$ cat config.mk
export PLATFORM = asap7
export DESIGN_NAME = trace_logger_flat
export DESIGN_NICKNAME = d
export VERILOG_FILES = /design/src/rtl/trace_logger_if.sv /design/src/rtl/trace_logger.sv /design/src/flat_wrapper.sv
export SDC_FILE = /design/constraint.sdc
export NUM_CORES = 1
export LEC_CHECK = 0
export BUFFER_PORTS_ARGS = -buffer_cell BUFx3_ASAP7_75t_R
export CAP_MARGIN = 20
export CORE_MARGIN = 2.5
export CORE_UTILIZATION = 52
export CORNER = BC
export DETAILED_ROUTE_END_ITERATION = 12
export PLACE_DENSITY = 0.82
export SLEW_MARGIN = 20
export SYNTH_ARGS = -nofsm -noshare
export SYNTH_HDL_FRONTEND = slang
export SYNTH_SLANG_ARGS = --single-unit
$ cat constraint.sdc
# times in ps, capacitances in fF
create_clock -name CLK_I -period 255 [get_ports CLK_I]
set_clock_uncertainty 10 [all_clocks]
set_input_delay 38.25 -clock CLK_I [delete_from_list [all_inputs] [get_ports CLK_I]]
set_output_delay 38.25 -clock CLK_I [all_outputs]
set_load 1 [all_outputs]
$ cat src/rtl/trace_logger_if.sv
`default_nettype none
// ============================================================================
// Module   : trace_logger_if
// Purpose  : Tracer / trace-memory signal bundle for trace_logger.
//            Optional FILL_O present when TRB_LOGGER_FILL_LEVEL_EN is defined.
// Revision : 1.0 - initial release
// ============================================================================
interface trace_logger_if #(
  parameter int TRB_WIDTH       = 32,
  parameter int TRB_DEPTH       = 64,
  parameter int TRB_ADDR_WIDTH  = $clog2(TRB_DEPTH),
  parameter int TRB_DELAY_BITS  = 4,
  parameter int TRB_NTRACE_BITS = 3
);
  localparam int POS_W  = $clog2(TRB_WIDTH);
  localparam int STAT_W = 1 + TRB_ADDR_WIDTH + POS_W;

  logic                       CONF_TRG_MODE_I;
  logic [TRB_NTRACE_BITS-1:0] CONF_TRG_NUM_TRACES_I;
  logic [TRB_DELAY_BITS-1:0]  CONF_TRG_DELAY_I;
  logic [STAT_W-1:0]          STAT_O;
  logic                       RW_TURN_I;
  logic                       WRITE_O;
  logic                       WRITE_ALLOW_I;
  logic                       READ_ALLOW_I;
  logic [TRB_ADDR_WIDTH-1:0]  READ_PTR_O;
  logic [TRB_WIDTH-1:0]       DMEM_I;
  logic [TRB_ADDR_WIDTH-1:0]  WRITE_PTR_O;
  logic [TRB_WIDTH-1:0]       DMEM_O;
  logic                       MODE_O;
  logic [TRB_NTRACE_BITS-1:0] NTRACE_O;
  logic [POS_W-1:0]           EVENT_POS_I;
  logic                       TRG_EVENT_I;
  logic                       TRG_DELAYED_O;
  logic [TRB_WIDTH-1:0]       DATA_O;
  logic                       LOAD_REQUEST_I;
  logic                       LOAD_GRANT_O;
  logic [TRB_WIDTH-1:0]       DATA_I;
  logic                       STORE_I;
  logic                       STORE_PERM_O;
`ifdef TRB_LOGGER_FILL_LEVEL_EN
  logic [TRB_ADDR_WIDTH-1:0]  FILL_O;
`endif

  modport slave (
    input  CONF_TRG_MODE_I, CONF_TRG_NUM_TRACES_I, CONF_TRG_DELAY_I,
    input  RW_TURN_I, WRITE_ALLOW_I, READ_ALLOW_I, DMEM_I,
    input  EVENT_POS_I, TRG_EVENT_I, LOAD_REQUEST_I, DATA_I, STORE_I,
`ifdef TRB_LOGGER_FILL_LEVEL_EN
    output FILL_O,
`endif
    output STAT_O, WRITE_O, READ_PTR_O, WRITE_PTR_O, DMEM_O, MODE_O, NTRACE_O,
    output TRG_DELAYED_O, DATA_O, LOAD_GRANT_O, STORE_PERM_O
  );

  modport master (
    output CONF_TRG_MODE_I, CONF_TRG_NUM_TRACES_I, CONF_TRG_DELAY_I,
    output RW_TURN_I, WRITE_ALLOW_I, READ_ALLOW_I, DMEM_I,
    output EVENT_POS_I, TRG_EVENT_I, LOAD_REQUEST_I, DATA_I, STORE_I,
`ifdef TRB_LOGGER_FILL_LEVEL_EN
    input  FILL_O,
`endif
    input  STAT_O, WRITE_O, READ_PTR_O, WRITE_PTR_O, DMEM_O, MODE_O, NTRACE_O,
    input  TRG_DELAYED_O, DATA_O, LOAD_GRANT_O, STORE_PERM_O
  );
endinterface
`default_nettype wire

$ cat src/rtl/trace_logger.sv
`default_nettype none
// ============================================================================
// Module   : trace_logger
// Purpose  : Ring-buffer controller between the Tracer and the dual-slot TRB
//            memory; FILL_O added when TRB_LOGGER_FILL_LEVEL_EN is defined.
// Revision : 1.0 - initial release
// ============================================================================
module trace_logger #(
  parameter int TRB_WIDTH       = 32,
  parameter int TRB_DEPTH       = 64,
  parameter int TRB_ADDR_WIDTH  = $clog2(TRB_DEPTH),
  parameter int TRB_DELAY_BITS  = 4,
  parameter int TRB_NTRACE_BITS = 3
) (
  input  logic           CLK_I,
  input  logic           RST_I,
  trace_logger_if.slave  bus
);
  localparam int POS_W = $clog2(TRB_WIDTH);
  localparam logic [TRB_ADDR_WIDTH-1:0] c_ptr_one  = TRB_ADDR_WIDTH'(1);
  localparam logic [TRB_ADDR_WIDTH-1:0] c_ptr_last = TRB_ADDR_WIDTH'(TRB_DEPTH - 1);

  logic [TRB_ADDR_WIDTH-1:0]  r_write_ptr;
  logic [TRB_ADDR_WIDTH-1:0]  r_read_ptr;
  logic                       r_hold_valid;
  logic [TRB_WIDTH-1:0]       r_hold_data;
  logic                       r_pending;
  logic                       r_rd_p1;
  logic                       r_rd_p2;
  logic                       r_rd_p3;
  logic                       r_grant;
  logic [TRB_WIDTH-1:0]       r_data;
  logic                       r_trg_event;
  logic [TRB_ADDR_WIDTH-1:0]  r_event_addr;
  logic [POS_W-1:0]           r_event_pos;
  logic [TRB_DELAY_BITS-1:0]  r_delay_cnt;
  logic                       r_trg_delayed;
  logic                       r_mode;
  logic [TRB_NTRACE_BITS-1:0] r_ntrace;

  logic w_empty;
  logic w_full;
  logic w_store_perm;
  logic w_store;
  logic w_write;
  logic w_issue;
  logic w_trigger;

  // read_ptr points at the last consumed slot, so one slot always stays unused
  assign w_empty      = ((r_read_ptr + c_ptr_one) == r_write_ptr);
  assign w_full       = (r_write_ptr == r_read_ptr);
  assign w_store_perm = !r_hold_valid && !(r_mode && r_trg_delayed) && !(!r_mode && w_full);
  assign w_store      = bus.STORE_I && w_store_perm;
  assign w_write      = r_hold_valid && !bus.RW_TURN_I && bus.WRITE_ALLOW_I && (!w_full || r_mode);
  assign w_issue      = r_pending && !w_empty && bus.RW_TURN_I && bus.READ_ALLOW_I &&
                        (!r_mode || r_trg_delayed);
  assign w_trigger    = bus.TRG_EVENT_I && !r_trg_event;

  always_ff @(posedge CLK_I) begin
    if (RST_I) begin
      r_write_ptr   <= '0;
      r_read_ptr    <= c_ptr_last;
      r_hold_valid  <= 1'b0;
      r_hold_data   <= '0;
      r_pending     <= 1'b0;
      r_rd_p1       <= 1'b0;
      r_rd_p2       <= 1'b0;
      r_rd_p3       <= 1'b0;
      r_grant       <= 1'b0;
      r_data        <= '0;
      r_trg_event   <= 1'b0;
      r_event_addr  <= '0;
      r_event_pos   <= '0;
      r_delay_cnt   <= '0;
      r_trg_delayed <= 1'b0;
      r_mode        <= 1'b0;
      r_ntrace      <= '0;
    end else begin
      r_mode   <= bus.CONF_TRG_MODE_I;
      r_ntrace <= bus.CONF_TRG_NUM_TRACES_I;

      if (w_store) begin
        r_hold_valid <= 1'b1;
        r_hold_data  <= bus.DATA_I;
      end else if (w_write) begin
        r_hold_valid <= 1'b0;
      end

      if (w_write)
        r_write_ptr <= r_write_ptr + c_ptr_one;
      // capture-mode overwrite of a full ring drops the oldest word
      if (w_issue || (w_write && w_full))
        r_read_ptr <= r_read_ptr + c_ptr_one;

      if (w_issue)
        r_pending <= 1'b0;
      else if (bus.LOAD_REQUEST_I)
        r_pending <= 1'b1;

      // issue -> RAM address sample -> data capture -> grant
      r_rd_p1 <= w_issue;
      r_rd_p2 <= r_rd_p1;
      r_rd_p3 <= r_rd_p2;
      r_grant <= r_rd_p3;
      if (r_rd_p2)
        r_data <= bus.DMEM_I;

      if (w_trigger) begin
        r_trg_event  <= 1'b1;
        r_event_addr <= r_write_ptr;
        r_event_pos  <= bus.EVENT_POS_I;
        r_delay_cnt  <= bus.CONF_TRG_DELAY_I;
      end else if (r_trg_event && w_write && (r_delay_cnt != '0)) begin
        r_delay_cnt <= r_delay_cnt - TRB_DELAY_BITS'(1);
      end

      r_trg_delayed <= r_trg_delayed || (r_trg_event && (r_delay_cnt == '0));
    end
  end

  assign bus.STAT_O        = {r_trg_event, r_event_addr, r_event_pos};
  assign bus.WRITE_O       = w_write;
  assign bus.READ_PTR_O    = r_read_ptr;
  assign bus.WRITE_PTR_O   = r_write_ptr;
  assign bus.DMEM_O        = r_hold_data;
  assign bus.MODE_O        = r_mode;
  assign bus.NTRACE_O      = r_ntrace;
  assign bus.TRG_DELAYED_O = r_trg_delayed;
  assign bus.DATA_O        = r_data;
  assign bus.LOAD_GRANT_O  = r_grant;
  assign bus.STORE_PERM_O  = w_store_perm;

`ifdef TRB_LOGGER_FILL_LEVEL_EN
  assign bus.FILL_O = RST_I ? '0 : (r_write_ptr - r_read_ptr - c_ptr_one);
`endif

endmodule
`default_nettype wire

$ cat src/flat_wrapper.sv
// flat-port wrapper written by rule: the top's interface ports become plain ports
module trace_logger_flat 
#(
  parameter int TRB_WIDTH       = 32,
  parameter int TRB_DEPTH       = 64,
  parameter int TRB_ADDR_WIDTH  = $clog2(TRB_DEPTH),
  parameter int TRB_DELAY_BITS  = 4,
  parameter int TRB_NTRACE_BITS = 3
)
  (CLK_I, RST_I, bus_CONF_TRG_MODE_I, bus_CONF_TRG_NUM_TRACES_I, bus_CONF_TRG_DELAY_I, bus_RW_TURN_I, bus_WRITE_ALLOW_I, bus_READ_ALLOW_I, bus_DMEM_I, bus_EVENT_POS_I, bus_TRG_EVENT_I, bus_LOAD_REQUEST_I, bus_DATA_I, bus_STORE_I, bus_STAT_O, bus_WRITE_O, bus_READ_PTR_O, bus_WRITE_PTR_O, bus_DMEM_O, bus_MODE_O, bus_NTRACE_O, bus_TRG_DELAYED_O, bus_DATA_O, bus_LOAD_GRANT_O, bus_STORE_PERM_O);
  trace_logger_if #(.TRB_WIDTH(TRB_WIDTH), .TRB_DEPTH(TRB_DEPTH), .TRB_ADDR_WIDTH(TRB_ADDR_WIDTH), .TRB_DELAY_BITS(TRB_DELAY_BITS), .TRB_NTRACE_BITS(TRB_NTRACE_BITS)) bus_i ();
  input  logic CLK_I;
  input  logic RST_I;
  input wire logic [$bits(bus_i.CONF_TRG_MODE_I)-1:0] bus_CONF_TRG_MODE_I;
  input wire logic [$bits(bus_i.CONF_TRG_NUM_TRACES_I)-1:0] bus_CONF_TRG_NUM_TRACES_I;
  input wire logic [$bits(bus_i.CONF_TRG_DELAY_I)-1:0] bus_CONF_TRG_DELAY_I;
  input wire logic [$bits(bus_i.RW_TURN_I)-1:0] bus_RW_TURN_I;
  input wire logic [$bits(bus_i.WRITE_ALLOW_I)-1:0] bus_WRITE_ALLOW_I;
  input wire logic [$bits(bus_i.READ_ALLOW_I)-1:0] bus_READ_ALLOW_I;
  input wire logic [$bits(bus_i.DMEM_I)-1:0] bus_DMEM_I;
  input wire logic [$bits(bus_i.EVENT_POS_I)-1:0] bus_EVENT_POS_I;
  input wire logic [$bits(bus_i.TRG_EVENT_I)-1:0] bus_TRG_EVENT_I;
  input wire logic [$bits(bus_i.LOAD_REQUEST_I)-1:0] bus_LOAD_REQUEST_I;
  input wire logic [$bits(bus_i.DATA_I)-1:0] bus_DATA_I;
  input wire logic [$bits(bus_i.STORE_I)-1:0] bus_STORE_I;
  output wire logic [$bits(bus_i.STAT_O)-1:0] bus_STAT_O;
  output wire logic [$bits(bus_i.WRITE_O)-1:0] bus_WRITE_O;
  output wire logic [$bits(bus_i.READ_PTR_O)-1:0] bus_READ_PTR_O;
  output wire logic [$bits(bus_i.WRITE_PTR_O)-1:0] bus_WRITE_PTR_O;
  output wire logic [$bits(bus_i.DMEM_O)-1:0] bus_DMEM_O;
  output wire logic [$bits(bus_i.MODE_O)-1:0] bus_MODE_O;
  output wire logic [$bits(bus_i.NTRACE_O)-1:0] bus_NTRACE_O;
  output wire logic [$bits(bus_i.TRG_DELAYED_O)-1:0] bus_TRG_DELAYED_O;
  output wire logic [$bits(bus_i.DATA_O)-1:0] bus_DATA_O;
  output wire logic [$bits(bus_i.LOAD_GRANT_O)-1:0] bus_LOAD_GRANT_O;
  output wire logic [$bits(bus_i.STORE_PERM_O)-1:0] bus_STORE_PERM_O;
  assign bus_i.CONF_TRG_MODE_I = bus_CONF_TRG_MODE_I;
  assign bus_i.CONF_TRG_NUM_TRACES_I = bus_CONF_TRG_NUM_TRACES_I;
  assign bus_i.CONF_TRG_DELAY_I = bus_CONF_TRG_DELAY_I;
  assign bus_i.RW_TURN_I = bus_RW_TURN_I;
  assign bus_i.WRITE_ALLOW_I = bus_WRITE_ALLOW_I;
  assign bus_i.READ_ALLOW_I = bus_READ_ALLOW_I;
  assign bus_i.DMEM_I = bus_DMEM_I;
  assign bus_i.EVENT_POS_I = bus_EVENT_POS_I;
  assign bus_i.TRG_EVENT_I = bus_TRG_EVENT_I;
  assign bus_i.LOAD_REQUEST_I = bus_LOAD_REQUEST_I;
  assign bus_i.DATA_I = bus_DATA_I;
  assign bus_i.STORE_I = bus_STORE_I;
  assign bus_STAT_O = bus_i.STAT_O;
  assign bus_WRITE_O = bus_i.WRITE_O;
  assign bus_READ_PTR_O = bus_i.READ_PTR_O;
  assign bus_WRITE_PTR_O = bus_i.WRITE_PTR_O;
  assign bus_DMEM_O = bus_i.DMEM_O;
  assign bus_MODE_O = bus_i.MODE_O;
  assign bus_NTRACE_O = bus_i.NTRACE_O;
  assign bus_TRG_DELAYED_O = bus_i.TRG_DELAYED_O;
  assign bus_DATA_O = bus_i.DATA_O;
  assign bus_LOAD_GRANT_O = bus_i.LOAD_GRANT_O;
  assign bus_STORE_PERM_O = bus_i.STORE_PERM_O;
  trace_logger #(.TRB_WIDTH(TRB_WIDTH), .TRB_DEPTH(TRB_DEPTH), .TRB_ADDR_WIDTH(TRB_ADDR_WIDTH), .TRB_DELAY_BITS(TRB_DELAY_BITS), .TRB_NTRACE_BITS(TRB_NTRACE_BITS)) u_core (.CLK_I(CLK_I), .RST_I(RST_I), .bus(bus_i));
endmodule
==> results of run 1 <==
[tightest hold or removal path, cell delays in order]
cell      delay, ps
BUFx3            10
NOR2x1            6
AO21x1           11
AOI211x1         12
[sequential cells by signal (all words and copies together), names as in the netlist]
| register | count |
|---|---|
| u_core.r_rd_p1 | 1 |
| u_core.bus.LOAD_GRANT_O | 1 |
| u_core.bus.TRG_DELAYED_O | 1 |
| u_core.bus.DATA_O | 32 |
| u_core.r_pending | 1 |
| u_core.r_rd_p3 | 1 |
| u_core.r_delay_cnt | 4 |
| u_core.bus.READ_PTR_O | 6 |
| u_core.r_event_addr | 6 |
| u_core.bus.MODE_O | 1 |
| u_core.r_hold_valid | 1 |
| u_core.r_rd_p2 | 1 |
| u_core.r_trg_event | 1 |
| u_core.bus.WRITE_PTR_O | 6 |
| u_core.bus.DMEM_O | 32 |
| u_core.bus.NTRACE_O | 3 |
| u_core.r_event_pos | 5 |
[worst paths after layout]
path / startpoint / endpoint / slack, ps
setup / recovery: u_core.bus.WRITE_PTR_O[2]$_SDFFE_PP0P_ / bus_WRITE_O / 5
hold / removal: bus_CONF_TRG_DELAY_I[0] / u_core.r_delay_cnt[0]$_SDFFE_PP0P_ / 5
hold reg to reg: u_core.r_rd_p3$_SDFF_PP0_ / u_core.bus.LOAD_GRANT_O$_SDFF_PP0_ / 23
setup reg to reg: u_core.bus.READ_PTR_O[3]$_SDFFE_PP1P_ / u_core.bus.READ_PTR_O[5]$_SDFFE_PP1P_ / 20
[stage by stage]
step | instances | util (%) | hold slack (ps) | TNS, ps | worst slack, ps
2_1_floorplan | 544 | - | 22.7 | 0 | 27.4
3_3_place_gp | 782 | 65.5 | 23.3 | 0 | 18.6
3_5_place_dp | 782 | 65.5 | 23.4 | 0 | 15.8
4_1_cts | 877 | 71.7 | 0.733 | 0 | 0.186
5_1_grt | 885 | 72.3 | 1.24 | -2.94 | -2.94
6_report | 885 | 72.3 | 4.86 | 0 | 4.63
[cell families (layout without fill, tap and decap cells)]
family | after synthesis | after routing | share of synthesized area, %
simple gates | 164 | 164 | 22.0
compound gates | 117 | 117 | 19.8
xor+xnor | 16 | 16 | 3.68
buf+inv | 144 | 401 | 12.0
flops | 103 | 103 | 42.6
[area by class of cell]
type | instances | area (um2)
Clock buffer | 12 | 1.62
Clock inverter | 1 | 0.321
Fill cell | 577 | 36.4
Inverter | 104 | 4.56
Multi-Input combinational cell | 297 | 32.2
Sequential cell | 103 | 30.2
Tap cell | 84 | 2.45
Timing Repair Buffer | 284 | 23.9
[power groups by stage]
stage | Sequential (uW) | Combinational, uW | Clock (uW)
after floorplan | 755 | 622 | 0
after global placement | 780 | 739 | 0
after detailed placement | 781 | 748 | 0
after CTS | 745 | 808 | 369
after global routing | 748 | 855 | 386
final | 746 | 824 | 364
[cells in the final DEF (no fill, tap or decap), types with 2 or more instances in the layout]
cell type | synthesis | final
BUFx6f | 3 | 2
BUFx12 | 0 | 3
BUFx3 | 3 | 207
AO211x2 | 2 | 2
XNOR2x2 | 9 | 9
OR4x2 | 4 | 4
AOI221x1 | 2 | 2
OR2x2 | 7 | 7
BUFx4 | 0 | 9
DFFHQNx1 | 103 | 92
OA21x2 | 8 | 8
DFFHQNx2 | 0 | 11
AO21x1 | 9 | 8
OR5x1 | 11 | 11
INVx1 | 104 | 103
OR2x4 | 2 | 2
NOR2x1 | 11 | 11
XOR2x2 | 5 | 5
AOI211x1 | 2 | 2
AND2x2 | 11 | 11
OR3x1 | 7 | 7
NOR3x1 | 3 | 2
BUFx2 | 27 | 75
AO32x1 | 3 | 3
OR4x1 | 6 | 6
NAND3x1 | 3 | 3
OA211x2 | 88 | 88
AND3x1 | 7 | 7
NAND2x1 | 87 | 87
[repair_timing]
item,4_1_cts,5_1_grt
setup buffers,8,7
hold endpoints to repair,70,1
hold buffers,74,1
gates cloned,0,0
pin swaps,0,1
resized for setup,10,3
setup endpoints to repair,2,1
[metal layers]
layer  track usage [%]  up-vias  part of all wire [%]  routed length [um]
M4                4.66      110                    13                 258
M2                15.5     3007                    33                 642
M5                4.11        0                   7.3                 141
M7                   0        -                     0                   0
M6                   0        0                     0                   0
M1                   -     2298                     -                   -
M3                15.9      424                    46                 879
==> flow_summary.toml, run 1 <==
[route]
ant_nets = 0
drt_iter0_drc = 201
route.detailed.drc = 0
routed_wl_mm = 1.92
drtPass1Iterations = 6
num_vias = 5839
avgRoutedWirePerCell_um = 2.17
via_per_inst = 6.60

[worst_setup_path]
worstPathArrival_ps = 202
cpPeakStageDelay_ps = 53
path_class = "reg2out"
slowest_stage = "DFFHQNx2"
cp_max_fo = 5
cp_cell_sequence = "XOR2x1 > NOR3x2 > AO21x2 > INVx1 > BUFx3"
cp-end-kind = "primary output"
cp_num_cells = 5
path_delay_family = "flip-flops"
cp_num_buf_inv = 2
startpoint_type = "flop"
reg2regPathDepth = 6
worstPathRequired_ps = 207

[clock_network]
cts_made_buffers = 9
cts_tree = "built"
cts.sinks = 103
clkLatencyLatePin_ps = 50
clockBufferDepth = 2
cts-root-buf = "BUFx4"
path_clk_slew_ps = 22
htreeDepth = 3

[power_and_ir_drop]
switching_share_pct = 33.4
power_uw = 1930
vdd_ir_drop_max_v = 0.00701
p_leak_uw = 0.0647
pwr-share-seq_pct = 38.6
intPower_uw = 1290
power-per-cell-area_nw_per_um2 = 20300
comb_power_share_pct = 42.6
switchingPower_uw = 646
clkPwrFrac_pct = 18.8

[global_route]
grt_first_pass_wirelength_mm = 2.92
grt_pass1_vias = 5654
grt_use_total_pct = 8.17
grt_overflow = 0
grt_max_degree = 53

[placement]
routabilityCongestion = 0.548
place_area_um2 = 86.2
hpwlAfterDp_mm = 1.44
io_buffers = 180

[sta]
relSlewSlack_pct = 75.5
worst_pin_slew_ps = 78.3
setup_viol = 0
slew_viol_final = 0
hold_viol_final = 0
finalCritPeriodShare_pct = 98.2
fmax_mhz = 3990
post-route-min-period_ps = 250

[yosys]
syn_inst = 544
yosys-top-cells-area = "DFFHQNx1 (43%), OA211x2 (15%), NAND2x1 (11%), INVx1 (6.4%), BUFx2 (2.8%)"
ys_top_cells_by_count = "INVx1 (104), DFFHQNx1 (103), OA211x2 (88)"
synth-seq-area-share_pct = 42.6
synth_ff_type = "DFFHQNx1"
yosysTopAreaCellShare_pct = 42.6
yosysUniqueCellTypes = 38
avgSynthCellArea_um2 = 0.130
synthArstFlopShare_pct = 0
yosys_warnings = 1
synth_top_area_cell = "DFFHQNx1"
syn-cell-area_um2 = 70.6
yosysMostFrequentCell = "INVx1"
synth_seq_cells = 103
synth_fp_nets = 629

[floorplanning]
num_io_pins = 181
initial_utilization_pct = 53.6
core_um2 = 132
die_area_um2 = 277
fp.dieW_um = 16.6
placementRows = 42
fp.dieH_um = 16.6

[hold_path]
hold-path-cell-count = 4
holdCritPathClass = "in2reg"

[job]
maxCapViolCount = 0

[status]
status = "complete, no violations"

[finish]
n_antenna_cell = 0
stdcell_area_um2 = 95.2
fin_nets = 884
drive_gt1_share_pct = 56.6
areaGrowthSynthToFinish_pct = 34.9
No activity file was read; power rests on OpenSTA's default activity.
==> run 2, diff against run 1 <==
Settings changed: SETUP_SLACK_MARGIN set to 30.0.
==> flow_summary.toml, run 2 (synthesis results as in run 1) <==
[global_route]
grt_first_pass_wirelength_mm = 2.99
grt_max_degree = 70
grt_pass1_vias = 5631
grt_use_total_pct = 8.37
grt_overflow = 0

[clock_network]
path_clk_slew_ps = 23
htreeDepth = 3
cts_made_buffers = 9
cts.sinks = 103
clockBufferDepth = 2
cts_tree = "built"
clkLatencyLatePin_ps = 50
cts-root-buf = "BUFx4"

[worst_setup_path]
startpoint_type = "flop"
worstPathArrival_ps = 188
cp_cell_sequence = "XNOR2x2 > AND4x2 > AO21x2 > INVx2 > BUFx3"
worstPathRequired_ps = 207
rr_startpoint = "u_core.bus.READ_PTR_O[3]$_SDFFE_PP1P_"
cp_max_fo = 3
timing.rr.end = "u_core.bus.READ_PTR_O[4]$_SDFFE_PP1P_"
path_class = "reg2out"
slowest_stage = "DFFHQNx2"
path_delay_family = "flip-flops"
r2r_setup_slack_ps = 28
cpPeakStageDelay_ps = 47
cp-end-kind = "primary output"
reg2regPathDepth = 6
cp_num_buf_inv = 2

[finish]
final_cell_mix = "BUFx3 (209), INVx1 (102), DFFHQNx1 (95)"
n_antenna_cell = 0
fin_nets = 891
areaGrowthSynthToFinish_pct = 36.8
fin_util_pct = 73.3
drive_gt1_share_pct = 57.2
final_common_cell = "BUFx3"

[route]
routed-wl-m3_um = 915
drtPass1Iterations = 4
num_vias = 5941
drt_iter0_drc = 248
route.detailed.drc = 0
via_per_inst = 6.65
avgRoutedWirePerCell_um = 2.21
wirelength_m2_um = 656
m4_length_um = 260
routed_wl_mm = 1.98
ant_nets = 0

[hold_path]
holdCritPathClass = "in2reg"
hold-path-cell-count = 3
holdPathEnd = "u_core.r_delay_cnt[3]$_SDFFE_PP0P_"
worstHoldStart = "bus_CONF_TRG_DELAY_I[3]"

[floorplanning]
core_um2 = 132
num_io_pins = 181
die_area_um2 = 277
fp.dieW_um = 16.6
fp.dieH_um = 16.6
initial_utilization_pct = 53.6
placementRows = 42

[placement]
io_buffers = 180
hpwlAfterDp_mm = 1.43
routabilityCongestion = 0.544

[sta]
finalCritPeriodShare_pct = 92.7
hold_viol_final = 0
relSlewSlack_pct = 67.6
fmax_mhz = 4230
setup_viol = 0
worst_pin_slew_ps = 104
slew_viol_final = 0
tns_ps = 0
post-route-min-period_ps = 236
rsz0062_at_grt = "yes"

[power_and_ir_drop]
p_leak_uw = 0.0661
power-per-cell-area_nw_per_um2 = 21000
vdd_ir_drop_max_v = 0.00781

[job]
maxCapViolCount = 0

[status]
status = "complete, no violations"
run 2: final cells by class:
type | instances | area [um2]
flip-flops and latches | 103 | 30.2
multi-input cells | 297 | 32.5
repair buffers | 291 | 24.8
fillers | 570 | 35.1
well taps | 84 | 2.45
clock inverters | 3 | 0.496
clock buffers | 12 | 1.46
inverters | 104 | 4.58
run 2: worst max path at each step:
stage / start / cells after the start / endpoint
after floorplan: u_core.bus.READ_PTR_O[3]$_SDFFE_PP1P_ / 5 / u_core.bus.READ_PTR_O[4]$_SDFFE_PP1P_
after global placement: u_core.bus.READ_PTR_O[5]$_SDFFE_PP1P_ / 6 / u_core.bus.DMEM_O[28]$_SDFFE_PP0P_
after detailed placement: u_core.bus.READ_PTR_O[5]$_SDFFE_PP1P_ / 6 / u_core.bus.DMEM_O[29]$_SDFFE_PP0P_
after CTS: u_core.bus.WRITE_PTR_O[2]$_SDFFE_PP0P_ / 5 / bus_WRITE_O
after global routing: u_core.bus.WRITE_PTR_O[5]$_SDFFE_PP0P_ / 5 / bus_WRITE_O
final: u_core.bus.WRITE_PTR_O[5]$_SDFFE_PP0P_ / 5 / bus_WRITE_O
run 2: power breakdown:
group | internal [uW] | switching (uW) | leakage (uW)
logic | 485 | 438 | 0.0479
registers | 698 | 45.5 | 0.0168
clock network | 152 | 210 | 0.00141
total | 1330 | 693 | 0.0661
run 2: per-layer routing:
| layer | global-route usage, % | vias to the layer above |
|---|---|---|
| M1 | - | 2314 |
| M2 | 16.1 | 3074 |
| M3 | 16.3 | 431 |
| M4 | 4.77 | 118 |
| M5 | 3.90 | 4 |
| M6 | 0 | 0 |
| M7 | 0 | - |
run 2: what timing repair did:
item / CTS / global route
gates cloned: 0 / 1
setup buffers: 16 / 5
hold endpoints to repair: 70 / 1
pin swaps: 12 / 13
setup endpoints to repair: 35 / 34
resized for setup: 13 / 8
hold buffers: 74 / 1
run 2: through the flow:
step / total power, uW / std cells / setup slack (ps) / hold WS (ps) / instance area, um2
floorplan: 1380 / 544 / 30.7 / 22.7 / 70.6
global placement: 1520 / 782 / 21.6 / 23.1 / 86.3
detailed placement: 1530 / 782 / 18.4 / 23.1 / 86.3
CTS: 1980 / 887 / 17.9 / 0.0973 / 95.6
global route: 2080 / 894 / 11.8 / 2.09 / 96.5
finish: 2030 / 894 / 18.5 / 4.31 / 96.5
run 2: tightest hold or removal path, cell delays in order:
cell,delay [ps]
BUFx2,11
BUFx3,11
AO32x1,16
==> run 3, diff against run 2 <==
Settings changed: ABC_AREA set to 1, CORE_UTILIZATION 52 to 53.
==> flow_summary.toml, run 3 <==
[worst_setup_path]
reg2regPathDepth = 12
timing.rr.end = "u_core.bus.DMEM_O[4]$_SDFFE_PP0P_"
path_class = "reg2reg"
worstPathArrival_ps = 275
r2r_setup_slack_ps = 8
rr_startpoint = "u_core.bus.READ_PTR_O[5]$_SDFFE_PP1P_"
cp-end-kind = "flop"
startpoint_type = "flop"
worstPathRequired_ps = 283
cp_max_fo = 6

[clock_network]
cts_made_buffers = 9
htreeDepth = 3
cts-root-buf = "BUFx4"
cts_tree = "built"
path_clk_slew_ps = 24
clkLatencyLatePin_ps = 50
cts.sinks = 103
clockBufferDepth = 2

[route]
via_per_inst = 6.17
drtPass1Iterations = 4
m4_length_um = 247
num_vias = 6031
routed_wl_mm = 2.03
avgRoutedWirePerCell_um = 2.07
ant_nets = 0
drt_iter0_drc = 161
route.detailed.drc = 0
wirelength_m2_um = 632
routed-wl-m3_um = 997

[global_route]
grt_first_pass_wirelength_mm = 2.95
grt_max_degree = 67
grt_overflow = 0
use_m2_pct = 14.8
grt_use_total_pct = 8.12
grt_busiest_layer = "M3"
gr-usage-m4_pct = 4.65
grt_pass1_vias = 5658
grt_use_m3_pct = 16.2

[power_and_ir_drop]
switching_share_pct = 28.2
pwr-share-seq_pct = 43.0
switchingPower_uw = 433
vdd_ir_drop_max_v = 0.00758
p_leak_uw = 0.0733
intPower_uw = 1100
comb_power_share_pct = 27.6
power-per-cell-area_nw_per_um2 = 14400
clkPwrFrac_pct = 29.5

[yosys]
synthArstFlopShare_pct = 0
yosysTopAreaCellShare_pct = 40.0
yosysMostFrequentCell = "INVx1"
synth_compound_area_share_pct = 23.1
yosysUniqueCellTypes = 22
syn_inst = 566
avgSynthCellArea_um2 = 0.133
yosys_warnings = 1
synth_xor_xnor_area_share_pct = 5.34
synth_comb_area_leader = "compound AO/OA/AOI/OAI gates"
yosys-top-cells-area = "DFFHQNx1 (40%), OAI21x1 (7.6%), INVx1 (6.4%), NAND2x2 (6.2%), AOI21x1 (6.2%)"
yosys.area_share.adder_pct = 0
synth_top_area_cell = "DFFHQNx1"
syn-cell-area_um2 = 75.1
ys_top_cells_by_count = "INVx1 (110), DFFHQNx1 (103), OAI21x1 (49)"
synth_ff_type = "DFFHQNx1"
synth_seq_cells = 103
synth-seq-area-share_pct = 40.0
yosys.area_share.simple_pct = 20.8
synth_fp_nets = 651

[finish]
final_common_cell = "BUFx3"
nFillCells = 583
final_cell_mix = "BUFx3 (215), BUFx2 (114), INVx1 (110)"
fin_nets = 972
seq_area_um2 = 30.1
multiInputGateArea_um2 = 37.3
drive_gt1_share_pct = 56.1
areaGrowthSynthToFinish_pct = 42.2
n_antenna_cell = 0

[hold_path]
holdCritPathClass = "in2reg"
hold-path-cell-count = 4
holdPathEnd = "u_core.bus.DMEM_O[29]$_SDFFE_PP0P_"
worstHoldStart = "bus_DATA_I[29]"

[floorplanning]
placementRows = 43
core_um2 = 137
die_area_um2 = 286
fp.dieH_um = 16.9
initial_utilization_pct = 54.7
num_io_pins = 181
fp.dieW_um = 16.9

[sta]
fmax_mhz = 4050
rsz0062_at_grt = "yes"
relSlewSlack_pct = 60.1
hold_viol_final = 0
setup_viol = 0
worst_pin_slew_ps = 128
hold_ws_ps = 1.53
tns_ps = 0
post-route-min-period_ps = 247
finalCritPeriodShare_pct = 96.9
slew_viol_final = 0

[placement]
io_buffers = 180
hpwlAfterDp_mm = 1.45
routabilityCongestion = 0.547

[status]
status = "complete, no violations"

[job]
maxCapViolCount = 0
run 3: how the worst max path moves through the flow:
stage,depth (start not counted),end,slack (ps),startpoint
finish,12,u_core.bus.DMEM_O[4]$_SDFFE_PP0P_,8,u_core.bus.READ_PTR_O[5]$_SDFFE_PP1P_
global route,7,bus_STORE_PERM_O,2,u_core.bus.READ_PTR_O[5]$_SDFFE_PP1P_
CTS,7,bus_STORE_PERM_O,7,u_core.bus.READ_PTR_O[3]$_SDFFE_PP1P_
detailed placement,8,u_core.r_hold_valid$_SDFFE_PP0P_,16,u_core.bus.READ_PTR_O[1]$_SDFFE_PP1P_
global placement,8,u_core.r_hold_valid$_SDFFE_PP0P_,17,u_core.bus.READ_PTR_O[1]$_SDFFE_PP1P_
floorplan,9,u_core.r_hold_valid$_SDFFE_PP0P_,28,u_core.bus.READ_PTR_O[0]$_SDFFE_PP1P_
run 3: metrics by stage:
| stage | power [uW] | cells | worst slack [ps] | cell area, um2 | utilization [%] |
|---|---|---|---|---|---|
| global route | 1580 | 978 | 1.86 | 107 | 77.8 |
| CTS | 1510 | 927 | 7.43 | 102 | 74.6 |
| floorplan | 933 | 566 | 27.7 | 75.1 | - |
| detailed placement | 1030 | 812 | 15.8 | 91.6 | 66.7 |
| global placement | 1030 | 812 | 16.7 | 91.6 | 66.7 |
| finish | 1540 | 978 | 7.91 | 107 | 77.8 |
run 3: logic make-up after synthesis:
kind of cell,count (synthesis)
AO/OA/AOI/OAI,153
XOR/XNOR,25
buffers and inverters,144
flip-flops,103
AND/OR/NAND/NOR,141
run 3: power by group through the flow:
stage	registers (uW)	clock network (uW)	logic (uW)
floorplan	682	0	251
global placement	686	0	340
detailed placement	686	0	345
CTS	661	456	392
global route	662	473	441
finish	661	454	424
run 3: timing repair:
item                       CTS  global route
setup endpoints to repair   42            41
gates resized for setup     14            10
setup buffers               18            14
hold buffers                78            36
pin swaps                   10            40
cloned                       3             1
hold endpoints to repair    74            36
run 3: layout make-up:
type                            count  share of cell area, %
Inverter                          110                   4.50
Clock inverter                      3                  0.464
Tap cell                           86                   2.35
Clock buffer                       13                   2.01
Sequential cell                   103                   28.1
Timing Repair Buffer              344                   27.6
Multi-Input combinational cell    319                   34.9
run 3: per-layer routing:
metal  part of all wire (%)  up-vias
M1                        -     2409
M2                       31     3121
M3                       49      375
M4                       12      124
M5                      7.4        2
M6                        0        0
M7                        0        -
run 3: critical path, stage by stage (launching register included):
cell and delay [ps]:
DFFHQNx1 47, XOR2x2 30, NOR2x2 10, AND3x4 23, NAND2x2 9, NAND2x2 8, BUFx3 13, BUFx6f 13
NOR2x2 18, BUFx3 18, BUFx6f 14, NAND2x2 7, AOI21x1 8
